===== src/rtl/pipe_stall_ctl_if.sv =====
// Purpose: ID-stage sequencer bus. It groups the hazard, MUL/DIV and branch inputs
//          with the pipeline-control and status outputs of pipe_stall_ctl.
// Ports (modport slave = controller side):
//   in : rs, rt, use_rs, use_rt, ern, ewreg, em2reg, is_md, md_ready, md_done, br_taken
//   out: wpcir, dbubble, fflush, md_start, md_tmo, stall_cnt[CNT_W], state[2]
interface pipe_stall_ctl_if #(
    parameter int unsigned CNT_W = 16
);
    logic [4:0]       rs;
    logic [4:0]       rt;
    logic             use_rs;
    logic             use_rt;
    logic [4:0]       ern;
    logic             ewreg;
    logic             em2reg;
    logic             is_md;
    logic             md_ready;
    logic             md_done;
    logic             br_taken;

    logic             wpcir;
    logic             dbubble;
    logic             fflush;
    logic             md_start;
    logic             md_tmo;
    logic [CNT_W-1:0] stall_cnt;
    logic [1:0]       state;

    // Pipeline side: drives ID/EX status, observes control outputs
    modport master (
        output rs, rt, use_rs, use_rt, ern, ewreg, em2reg,
               is_md, md_ready, md_done, br_taken,
        input  wpcir, dbubble, fflush, md_start, md_tmo, stall_cnt, state
    );

    // Controller side
    modport slave (
        input  rs, rt, use_rs, use_rt, ern, ewreg, em2reg,
               is_md, md_ready, md_done, br_taken,
        output wpcir, dbubble, fflush, md_start, md_tmo, stall_cnt, state
    );
endinterface


===== src/rtl/pipe_stall_ctl.sv =====
// Purpose: ID-stage pipeline sequencer. It stalls one cycle on a load-use hazard
//          against the EX load, issues MUL/DIV and holds ID until the result is back,
//          flushes IF on taken branches when there is no delay slot, counts stall cycles
//          and raises a sticky watchdog error if the multi-cycle unit never answers.
// Ports:
//   clock  : rising-edge clock
//   resetn : asynchronous active-low reset
//   bus    : pipe_stall_ctl_if.slave (hazard/MD/branch inputs, wpcir/dbubble/fflush/
//            md_start control outputs, md_tmo, stall_cnt and state status)
module pipe_stall_ctl #(
    parameter bit          DELAY_SLOT = 1'b1,
    parameter int unsigned CNT_W      = 16,
    parameter int unsigned MD_TMO     = 64
) (
    input  logic             clock,
    input  logic             resetn,
    pipe_stall_ctl_if.slave  bus
);

    localparam int unsigned WD_W = $clog2(MD_TMO) + 1;

    typedef enum logic [1:0] {
        RUN     = 2'd0,
        MD_WAIT = 2'd1,
        MD_DONE = 2'd2
    } state_e;

    state_e           state_q;
    logic [WD_W-1:0]  wd_q;
    logic             md_tmo_q;
    logic [CNT_W-1:0] stall_cnt_q;

    logic lu_haz_c;
    logic wpcir_c;
    logic dbubble_c;
    logic fflush_c;
    logic md_start_c;

    // Load in EX whose destination is a register the ID instruction actually reads
    assign lu_haz_c = bus.ewreg && bus.em2reg && (bus.ern != 5'd0) &&
                      ((bus.use_rs && (bus.ern == bus.rs)) ||
                       (bus.use_rt && (bus.ern == bus.rt)));

    // Pipeline control decode from the current state and ID/EX status
    always_comb begin
        wpcir_c    = 1'b1;
        dbubble_c  = 1'b0;
        fflush_c   = 1'b0;
        md_start_c = 1'b0;
        case (state_q)
            RUN: begin
                if (lu_haz_c) begin
                    wpcir_c   = 1'b0;
                    dbubble_c = 1'b1;
                end else if (bus.is_md) begin
                    // Hold ID either way; only start the unit when it can accept
                    wpcir_c    = 1'b0;
                    dbubble_c  = 1'b1;
                    md_start_c = bus.md_ready;
                end else if (bus.br_taken) begin
                    fflush_c = ~DELAY_SLOT;
                end
            end
            MD_WAIT: begin
                wpcir_c   = 1'b0;
                dbubble_c = 1'b1;
            end
            default: ;
        endcase
    end

    // Sequencer state, watchdog, sticky timeout and saturating stall counter
    always_ff @(posedge clock or negedge resetn) begin
        if (!resetn) begin
            state_q     <= RUN;
            wd_q        <= '0;
            md_tmo_q    <= 1'b0;
            stall_cnt_q <= '0;
        end else begin
            if (!wpcir_c && (stall_cnt_q != {CNT_W{1'b1}})) begin
                stall_cnt_q <= stall_cnt_q + CNT_W'(1);
            end
            case (state_q)
                RUN: begin
                    if (md_start_c) begin
                        state_q <= MD_WAIT;
                        wd_q    <= '0;
                    end
                end
                MD_WAIT: begin
                    wd_q <= wd_q + WD_W'(1);
                    // A result arriving on the last allowed cycle still counts as on time
                    if (bus.md_done) begin
                        state_q <= MD_DONE;
                    end else if (wd_q == WD_W'(MD_TMO - 1)) begin
                        md_tmo_q <= 1'b1;
                        state_q  <= MD_DONE;
                    end
                end
                MD_DONE: state_q <= RUN;
                default: state_q <= RUN;
            endcase
        end
    end

    assign bus.wpcir     = wpcir_c;
    assign bus.dbubble   = dbubble_c;
    assign bus.fflush    = fflush_c;
    assign bus.md_start  = md_start_c;
    assign bus.md_tmo    = md_tmo_q;
    assign bus.stall_cnt = stall_cnt_q;
    assign bus.state     = state_q;

endmodule


===== src/flat_wrapper.sv =====
// flat-port wrapper written by rule: the top's interface ports become plain ports
module pipe_stall_ctl_flat 
#(
    parameter bit          DELAY_SLOT = 1'b1,
    parameter int unsigned CNT_W      = 16,
    parameter int unsigned MD_TMO     = 64
)
  (clock, resetn, bus_rs, bus_rt, bus_use_rs, bus_use_rt, bus_ern, bus_ewreg, bus_em2reg, bus_is_md, bus_md_ready, bus_md_done, bus_br_taken, bus_wpcir, bus_dbubble, bus_fflush, bus_md_start, bus_md_tmo, bus_stall_cnt, bus_state);
  pipe_stall_ctl_if #(.CNT_W(CNT_W)) bus_i ();
  input  logic clock;
  input  logic resetn;
  input wire logic [$bits(bus_i.rs)-1:0] bus_rs;
  input wire logic [$bits(bus_i.rt)-1:0] bus_rt;
  input wire logic [$bits(bus_i.use_rs)-1:0] bus_use_rs;
  input wire logic [$bits(bus_i.use_rt)-1:0] bus_use_rt;
  input wire logic [$bits(bus_i.ern)-1:0] bus_ern;
  input wire logic [$bits(bus_i.ewreg)-1:0] bus_ewreg;
  input wire logic [$bits(bus_i.em2reg)-1:0] bus_em2reg;
  input wire logic [$bits(bus_i.is_md)-1:0] bus_is_md;
  input wire logic [$bits(bus_i.md_ready)-1:0] bus_md_ready;
  input wire logic [$bits(bus_i.md_done)-1:0] bus_md_done;
  input wire logic [$bits(bus_i.br_taken)-1:0] bus_br_taken;
  output wire logic [$bits(bus_i.wpcir)-1:0] bus_wpcir;
  output wire logic [$bits(bus_i.dbubble)-1:0] bus_dbubble;
  output wire logic [$bits(bus_i.fflush)-1:0] bus_fflush;
  output wire logic [$bits(bus_i.md_start)-1:0] bus_md_start;
  output wire logic [$bits(bus_i.md_tmo)-1:0] bus_md_tmo;
  output wire logic [$bits(bus_i.stall_cnt)-1:0] bus_stall_cnt;
  output wire logic [$bits(bus_i.state)-1:0] bus_state;
  assign bus_i.rs = bus_rs;
  assign bus_i.rt = bus_rt;
  assign bus_i.use_rs = bus_use_rs;
  assign bus_i.use_rt = bus_use_rt;
  assign bus_i.ern = bus_ern;
  assign bus_i.ewreg = bus_ewreg;
  assign bus_i.em2reg = bus_em2reg;
  assign bus_i.is_md = bus_is_md;
  assign bus_i.md_ready = bus_md_ready;
  assign bus_i.md_done = bus_md_done;
  assign bus_i.br_taken = bus_br_taken;
  assign bus_wpcir = bus_i.wpcir;
  assign bus_dbubble = bus_i.dbubble;
  assign bus_fflush = bus_i.fflush;
  assign bus_md_start = bus_i.md_start;
  assign bus_md_tmo = bus_i.md_tmo;
  assign bus_stall_cnt = bus_i.stall_cnt;
  assign bus_state = bus_i.state;
  pipe_stall_ctl #(.DELAY_SLOT(DELAY_SLOT), .CNT_W(CNT_W), .MD_TMO(MD_TMO)) u_core (.clock(clock), .resetn(resetn), .bus(bus_i));
endmodule

===== config.mk =====
export PLATFORM = ihp-sg13g2
export DESIGN_NAME = pipe_stall_ctl_flat
export DESIGN_NICKNAME = d
export VERILOG_FILES = /design/src/rtl/pipe_stall_ctl_if.sv /design/src/rtl/pipe_stall_ctl.sv /design/src/flat_wrapper.sv
export SDC_FILE = /design/constraint.sdc
export NUM_CORES = 1
export LEC_CHECK = 0
export BUFFER_PORTS_ARGS = -buffer_cell sg13g2_buf_2
export CORE_MARGIN = 20
export CORE_UTILIZATION = 47
export CTS_CLUSTER_SIZE = 4
export DETAILED_ROUTE_END_ITERATION = 6
export HOLD_SLACK_MARGIN = 0.08
export PLACE_DENSITY = 0.76
export SLEW_MARGIN = 20
export SYNTH_ARGS = -nofsm -noshare
export SYNTH_HDL_FRONTEND = slang
export SYNTH_SLANG_ARGS = --single-unit
export TNS_END_PERCENT = 1

===== constraint.sdc =====
create_clock -name clock -period 1.2 [get_ports clock]
set_clock_uncertainty 0.15 [all_clocks]
set_input_delay 0.12 -clock clock [delete_from_list [all_inputs] [get_ports clock]]
set_output_delay 0.12 -clock clock [all_outputs]
set_load 0.05 [all_outputs]

==> results of run 1 <==
cell usage in the layout, fill, tap and decap left out:
master | netlist | routed
nor2_1 | 10 | 7
and4_1 | 2 | 2
or2_1 | 2 | 2
nand2_1 | 16 | 15
nand3b_1 | 1 | 1
and3_1 | 4 | 4
buf_2 | 1 | 38
nand2b_1 | 2 | 2
xnor2_1 | 15 | 15
dfrbpq_1 | 26 | 19
a22oi_1 | 1 | 1
buf_4 | 1 | 7
a21oi_1 | 1 | 1
buf_16 | 0 | 4
tielo | 1 | 1
inv_4 | 0 | 1
and2_1 | 6 | 6
dlygate4sd3_1 | 0 | 2
nor2_2 | 0 | 3
buf_8 | 1 | 10
a21o_1 | 1 | 1
inv_1 | 6 | 7
o21ai_1 | 5 | 5
nor2b_1 | 1 | 1
xor2_1 | 12 | 12
nand3_1 | 9 | 9
nand4_1 | 9 | 9
mux2_1 | 3 | 3
nand2_2 | 0 | 1
nor3_2 | 1 | 2
nor4_2 | 2 | 3
buf_1 | 1 | 30
dfrbpq_2 | 0 | 7
flip-flops by register name (all words and copies together) (netlist names):
register and count:
u_core.bus.md_tmo 1, u_core.bus.stall_cnt 16, u_core.bus.state 2, u_core.wd_q 7
timing repair:
item,CTS,global route
setup buffers,4,2
hold buffers,2,0
endpoints found under the hold margin,8,0
gates resized for setup,18,9
pin swaps,26,6
endpoints found under the setup margin,19,27
power groups by stage:
stage / Combinational [mW] / Sequential (mW) / Clock [mW]
after floorplan: 0.226 / 1.71 / 0
after global placement: 0.686 / 1.49 / 0
after detailed placement: 0.702 / 1.50 / 0
after CTS: 0.777 / 1.48 / 0.356
after global routing: 0.845 / 1.50 / 0.388
final: 0.796 / 1.49 / 0.350
cell families (layout without fill, tap and decap cells):
family	after synthesis	count (layout)	synth area share, %
flops	26	26	50.3
xor+xnor	27	27	15.5
other cells	1	1	0.287
compound gates	8	8	3.08
mux	3	3	2.15
buf+inv	10	99	3.44
simple gates	67	67	25.3
worst max-delay path: stages, from the launching register on:
cell and delay (ns):
dfrbpq_2 0.19, and4_1 0.18, nand4_1 0.19, nor3_2 0.14, nor2_2 0.05, buf_4 0.10, nand4_1 0.06, xnor2_1 0.10
per-layer routing:
metal	wire length (um)	vias up	GRT usage, %
Metal5	0	-	0
Metal1	-	680	-
Metal2	3840	605	19.8
Metal4	153	0	0
Metal3	2070	29	7.90
final timing paths:
path / cells after the start / from / slack (ns) / end
min in group asynchronous: 2 / resetn / 0.38 / u_core.wd_q[0]$_DFFE_PN0P_
max reg2reg: 7 / u_core.bus.stall_cnt[1]$_DFFE_PN0P_ / -0.09 / u_core.bus.stall_cnt[3]$_DFFE_PN0P_
max in group asynchronous: 3 / resetn / 0.23 / u_core.bus.stall_cnt[14]$_DFFE_PN0P_
min: 1 / u_core.bus.stall_cnt[11]$_DFFE_PN0P_ / 0.16 / u_core.bus.stall_cnt[11]$_DFFE_PN0P_
max: 7 / u_core.bus.stall_cnt[1]$_DFFE_PN0P_ / -0.09 / u_core.bus.stall_cnt[3]$_DFFE_PN0P_
min reg2reg: 1 / u_core.bus.stall_cnt[11]$_DFFE_PN0P_ / 0.16 / u_core.bus.stall_cnt[11]$_DFFE_PN0P_
area by class of cell:
type	instances	area [um2]
fill	225	1310
sequential	26	1290
multi-input combinational	105	1200
timing repair buffer	85	1030
clock buffer	6	79.8
inverter	6	38.1
clock inverter	2	10.9
tie	1	7.26
metrics by stage:
step | TNS [ns] | utilization (%) | hold WS (ns)
2_1_floorplan | -2.20 | - | 0.0670
3_3_place_gp | -3.41 | 64.0 | 0.131
3_5_place_dp | -4.18 | 64.0 | 0.147
4_1_cts | -0.811 | 71.9 | 0.160
5_1_grt | -2.66 | 73.6 | 0.170
6_report | -1.12 | 73.6 | 0.155
==> metrics.md, run 1 <==
| Metric | Value |
|---|---|
| Failing checks | setup timing |
| Max-fanout violation count | 0 |
| Final Non-Filler Cells | 231 |
| Most common cell in the netlist | dfrbpq_1 |
| Critical Path Start Type | register |
| Core Box Area | 4960 um2 |
| CTS max path bufs | 2 |
| Leakage | 111 nW |
| Largest cells by area after synthesis | dfrbpq_1, xnor2_1, xor2_1, nand2_1, nand4_1 |
| Clock-pin slew on the worst setup and hold paths | 0.05 ns |
| Placed Area | 3180 um2 |
| DRC viols | 0 |
| Flop and latch count out of synthesis | 26 |
| Mapped Cells | 142 |
| Synth Cell Area | 2530 um2 |
| Synth Warn # | 1 |
| First drt pass iteration count | 4 |
| Num ports | 48 |
| Worst VDD drop | 11.8 mV |
| Data arrival, critical path | 1.20 ns |
| Distinct cells, synth | 29 |
| Worst hold path class | reg -> reg |
| Cells after DPL | 215 |
| # Taps | 0 |
| Die Ht | 113 um |
| NetSw | 719 uW |
| CTS Buf Count | 5 |
| Post-DRT Antenna Nets | 0 |
| Largest net degree at the start of global routing | 9 |
| Seq/Total Area, Yosys | 50.3% |
| First-pass GRT wire length | 8810 um |
| Grt ovf | 0 |
| Pre-CTS WS | -0.226 ns |
| Port Buffer Count | 45 |
| FMAX | 777 MHz |
| DIE AREA | 12900 um2 |
| Max-Cap Viols | 0 |
| RSZ-0062 raised after global routing | true |
| Ys flop type | dfrbpq_1 |
| Global placement routability congestion | 0.482 |
| Critical Setup Path Class | reg -> reg |
| Worst EP required | 1.11 ns |
| Switching part of the total | 27.3% |
| Post-synth top area share | 50.3% |
| Relative slew slack | 91.4% |
| Final Power | 2.63 mW |
| DRT iter0 DRCs | 83 |
| Worst setup EP type | register |
| Setup WS post-layout | -0.0864 ns |
| Status | finished with violations |
| Crit path max fanout | 8 |
| Pint | 1.92 mW |
| Cell Pwr Density | 721 nW/um2 |
| Vias in the first global route | 1285 |
| Endpoints failing hold | 0 |
| Post-synth top area cell | dfrbpq_1 |
| Post-synth top cells | dfrbpq_1, nand2_1, xnor2_1 |
| Final period util | 107% |
| Vias per cell | 5.69 |
| Clock root cell | buf_4 |
| Final WL | 6060 um |
| Clk pwr share | 13.3% |
| Final setup vio count | 19 |
| Antenna violations before repair | 0 |
| Syn Nets | 167 |
| Via Count | 1314 |
| # rows | 18 |
| Pins Over Slew Limit | 0 |
| Die Wd | 113 um |
| P&R area growth vs syn | 44.3% |
| CTS tree | done |
| Minimum clock period | 1.29 ns |
| Share of layout cells above drive strength 1 | 32.9% |
| Starting Density | 51.0% |
| Pin slew with the least headroom to its limit | 0.217 ns |
| Worst skew pair latency | 0.20 ns |
| Mean routed wirelength per cell | 26.2 um |
| Syn Area/Cell | 17.8 um2 |
| Sink Count | 26 |
| H-Tree Depth | 2 |
| Comb pwr share | 30.2% |
| Nets | 255 |
| Seq pwr share | 56.5% |
| Final Cell Area | 3650 um2 |
| Dpl hpwl | 4300 um |
| Ant. Diodes | 0 |
| All-Layer GR Usage | 6.53% |
No activity file was read; power rests on OpenSTA's default activity.
==> inputs of run 2 (changes only) <==
Settings changed: SETUP_SLACK_MARGIN set to 0.1.
==> metrics.md, run 2 (synthesis gave the netlist of run 1 again) <==
| Metric | Value |
|---|---|
| Final period util | 107% |
| DRC viols | 0 |
| CTS max path bufs | 2 |
| Antenna violations before repair | 0 |
| All-Layer GR Usage | 6.53% |
| Crit-path leading delay family | simple AND/OR/NAND/NOR gates |
| FMAX | 777 MHz |
| P&R area growth vs syn | 44.3% |
| Pin slew with the least headroom to its limit | 0.217 ns |
| Worst setup EP type | register |
| Commonest cells after routing, fill and taps aside | buf_2, buf_1, dfrbpq_1 |
| Mean routed wirelength per cell | 26.2 um |
| CP cell instances | and4_1 > nand4_1 > nor3_2 > nor2_2 > buf_4 > nand4_1 > xnor2_1 |
| Crit path max fanout | 8 |
| Max-Cap Viols | 0 |
| Critical Setup Path Class | reg -> reg |
| Max reg flops | 16 |
| Clock root cell | buf_4 |
| Minimum clock period | 1.29 ns |
| Worst EP required | 1.11 ns |
| Failing checks | setup timing |
| Grt ovf | 0 |
| Leakage | 111 nW |
| WP buf/inv | 1 |
| Relative slew slack | 91.4% |
| Status | finished with violations |
| Worst hold path class | reg -> reg |
| Leading cell type in the layout, fill and taps excluded | buf_2 |
| DIE AREA | 12900 um2 |
| Post-DRT Antenna Nets | 0 |
| CTS Buf Count | 5 |
| Vias per cell | 5.69 |
| Global placement routability congestion | 0.482 |
| Critical Path Slowest Stage Cell | dfrbpq_2 |
| # Taps | 0 |
| Final core occ | 73.6% |
| Die Ht | 113 um |
| Final setup vio count | 19 |
| Final Power | 2.63 mW |
| Sink Count | 26 |
| Dpl hpwl | 4300 um |
| First drt pass iteration count | 4 |
| Clock-pin slew on the worst setup and hold paths | 0.05 ns |
| Crit-path max cell delay | 0.19 ns |
| Critical Path Start Type | register |
| Port Buffer Count | 45 |
| RSZ-0062 raised after global routing | true |
| Data arrival, critical path | 1.20 ns |
| Largest net degree at the start of global routing | 9 |
| CP most frequent cell | nand4_1 |
| Die Wd | 113 um |
| Num ports | 48 |
| Max-fanout violation count | 0 |
| Multi-input gate area | 1200 um2 |
| # fillers | 225 |
| Vias in the first global route | 1285 |
| Endpoints failing hold | 0 |
| Starting Density | 51.0% |
| Core Box Area | 4960 um2 |
| Via Count | 1315 |
| Nets | 255 |
| Setup WS post-layout | -0.0864 ns |
| # rows | 18 |
| CTS tree | done |
| Final WL | 6060 um |
| H-Tree Depth | 2 |
| Worst VDD drop | 11.8 mV |
| FF/Latch Area | 1290 um2 |
| Pins Over Slew Limit | 0 |
| Ant. Diodes | 0 |
| Share of layout cells above drive strength 1 | 32.9% |
| Cell Pwr Density | 721 nW/um2 |
| Worst skew pair latency | 0.20 ns |
| First-pass GRT wire length | 8810 um |
| DRT iter0 DRCs | 88 |
## run 2: cell counts in the layout (fill, tap and decap cells not counted)
No cell type changed its count.
## run 2: routing by layer
metal	global-route usage [%]	part of all wire (%)	routed length [um]	vias to the layer above
Metal1	-	-	-	680
Metal2	19.8	63	3840	606
Metal3	7.90	34	2070	29
Metal4	0	2.6	155	0
Metal5	0	0	0	-
## run 2: repair_timing
item	CTS	global route
setup buffers	4	2
hold endpoints to repair	8	0
endpoints found under the setup margin	27	28
hold buffers	2	0
resized for setup	19	8
pin swaps	26	8
## run 2: layout make-up
class                   count  area share [%]
clock buffers               6            2.18
clock inverters             2           0.298
inverters                   6            1.04
multi-input cells         105            32.8
flip-flops and latches     26            35.2
tie cells                   1           0.199
repair buffers             85            28.3
## run 2: path summary, 6_finish.rpt
path / from / to / slack [ns] / cells past startpoint
setup / recovery: u_core.bus.stall_cnt[1]$_DFFE_PN0P_ / u_core.bus.stall_cnt[3]$_DFFE_PN0P_ / -0.09 / 7
hold / removal: u_core.bus.stall_cnt[11]$_DFFE_PN0P_ / u_core.bus.stall_cnt[11]$_DFFE_PN0P_ / 0.16 / 1
setup reg to reg: u_core.bus.stall_cnt[1]$_DFFE_PN0P_ / u_core.bus.stall_cnt[3]$_DFFE_PN0P_ / -0.09 / 7
hold reg to reg: u_core.bus.stall_cnt[11]$_DFFE_PN0P_ / u_core.bus.stall_cnt[11]$_DFFE_PN0P_ / 0.16 / 1
max in group asynchronous: resetn / u_core.bus.stall_cnt[14]$_DFFE_PN0P_ / 0.23 / 3
min in group asynchronous: resetn / u_core.wd_q[0]$_DFFE_PN0P_ / 0.38 / 2
## run 2: power by group
part / internal, mW / switching [mW]
Clock: 0.168 / 0.181
Sequential: 1.41 / 0.0777
Combinational: 0.336 / 0.460
## run 2: stage by stage
step	instances	instance area, um2	setup slack, ns	hold slack [ns]	setup TNS (ns)
finish	231	3650	-0.0864	0.155	-1.12
global route	231	3650	-0.174	0.170	-2.66
CTS	229	3570	-0.0734	0.160	-0.811
detailed placement	215	3180	-0.226	0.147	-4.18
global placement	215	3180	-0.183	0.131	-3.41
floorplan	142	2550	-0.125	0.0670	-2.20
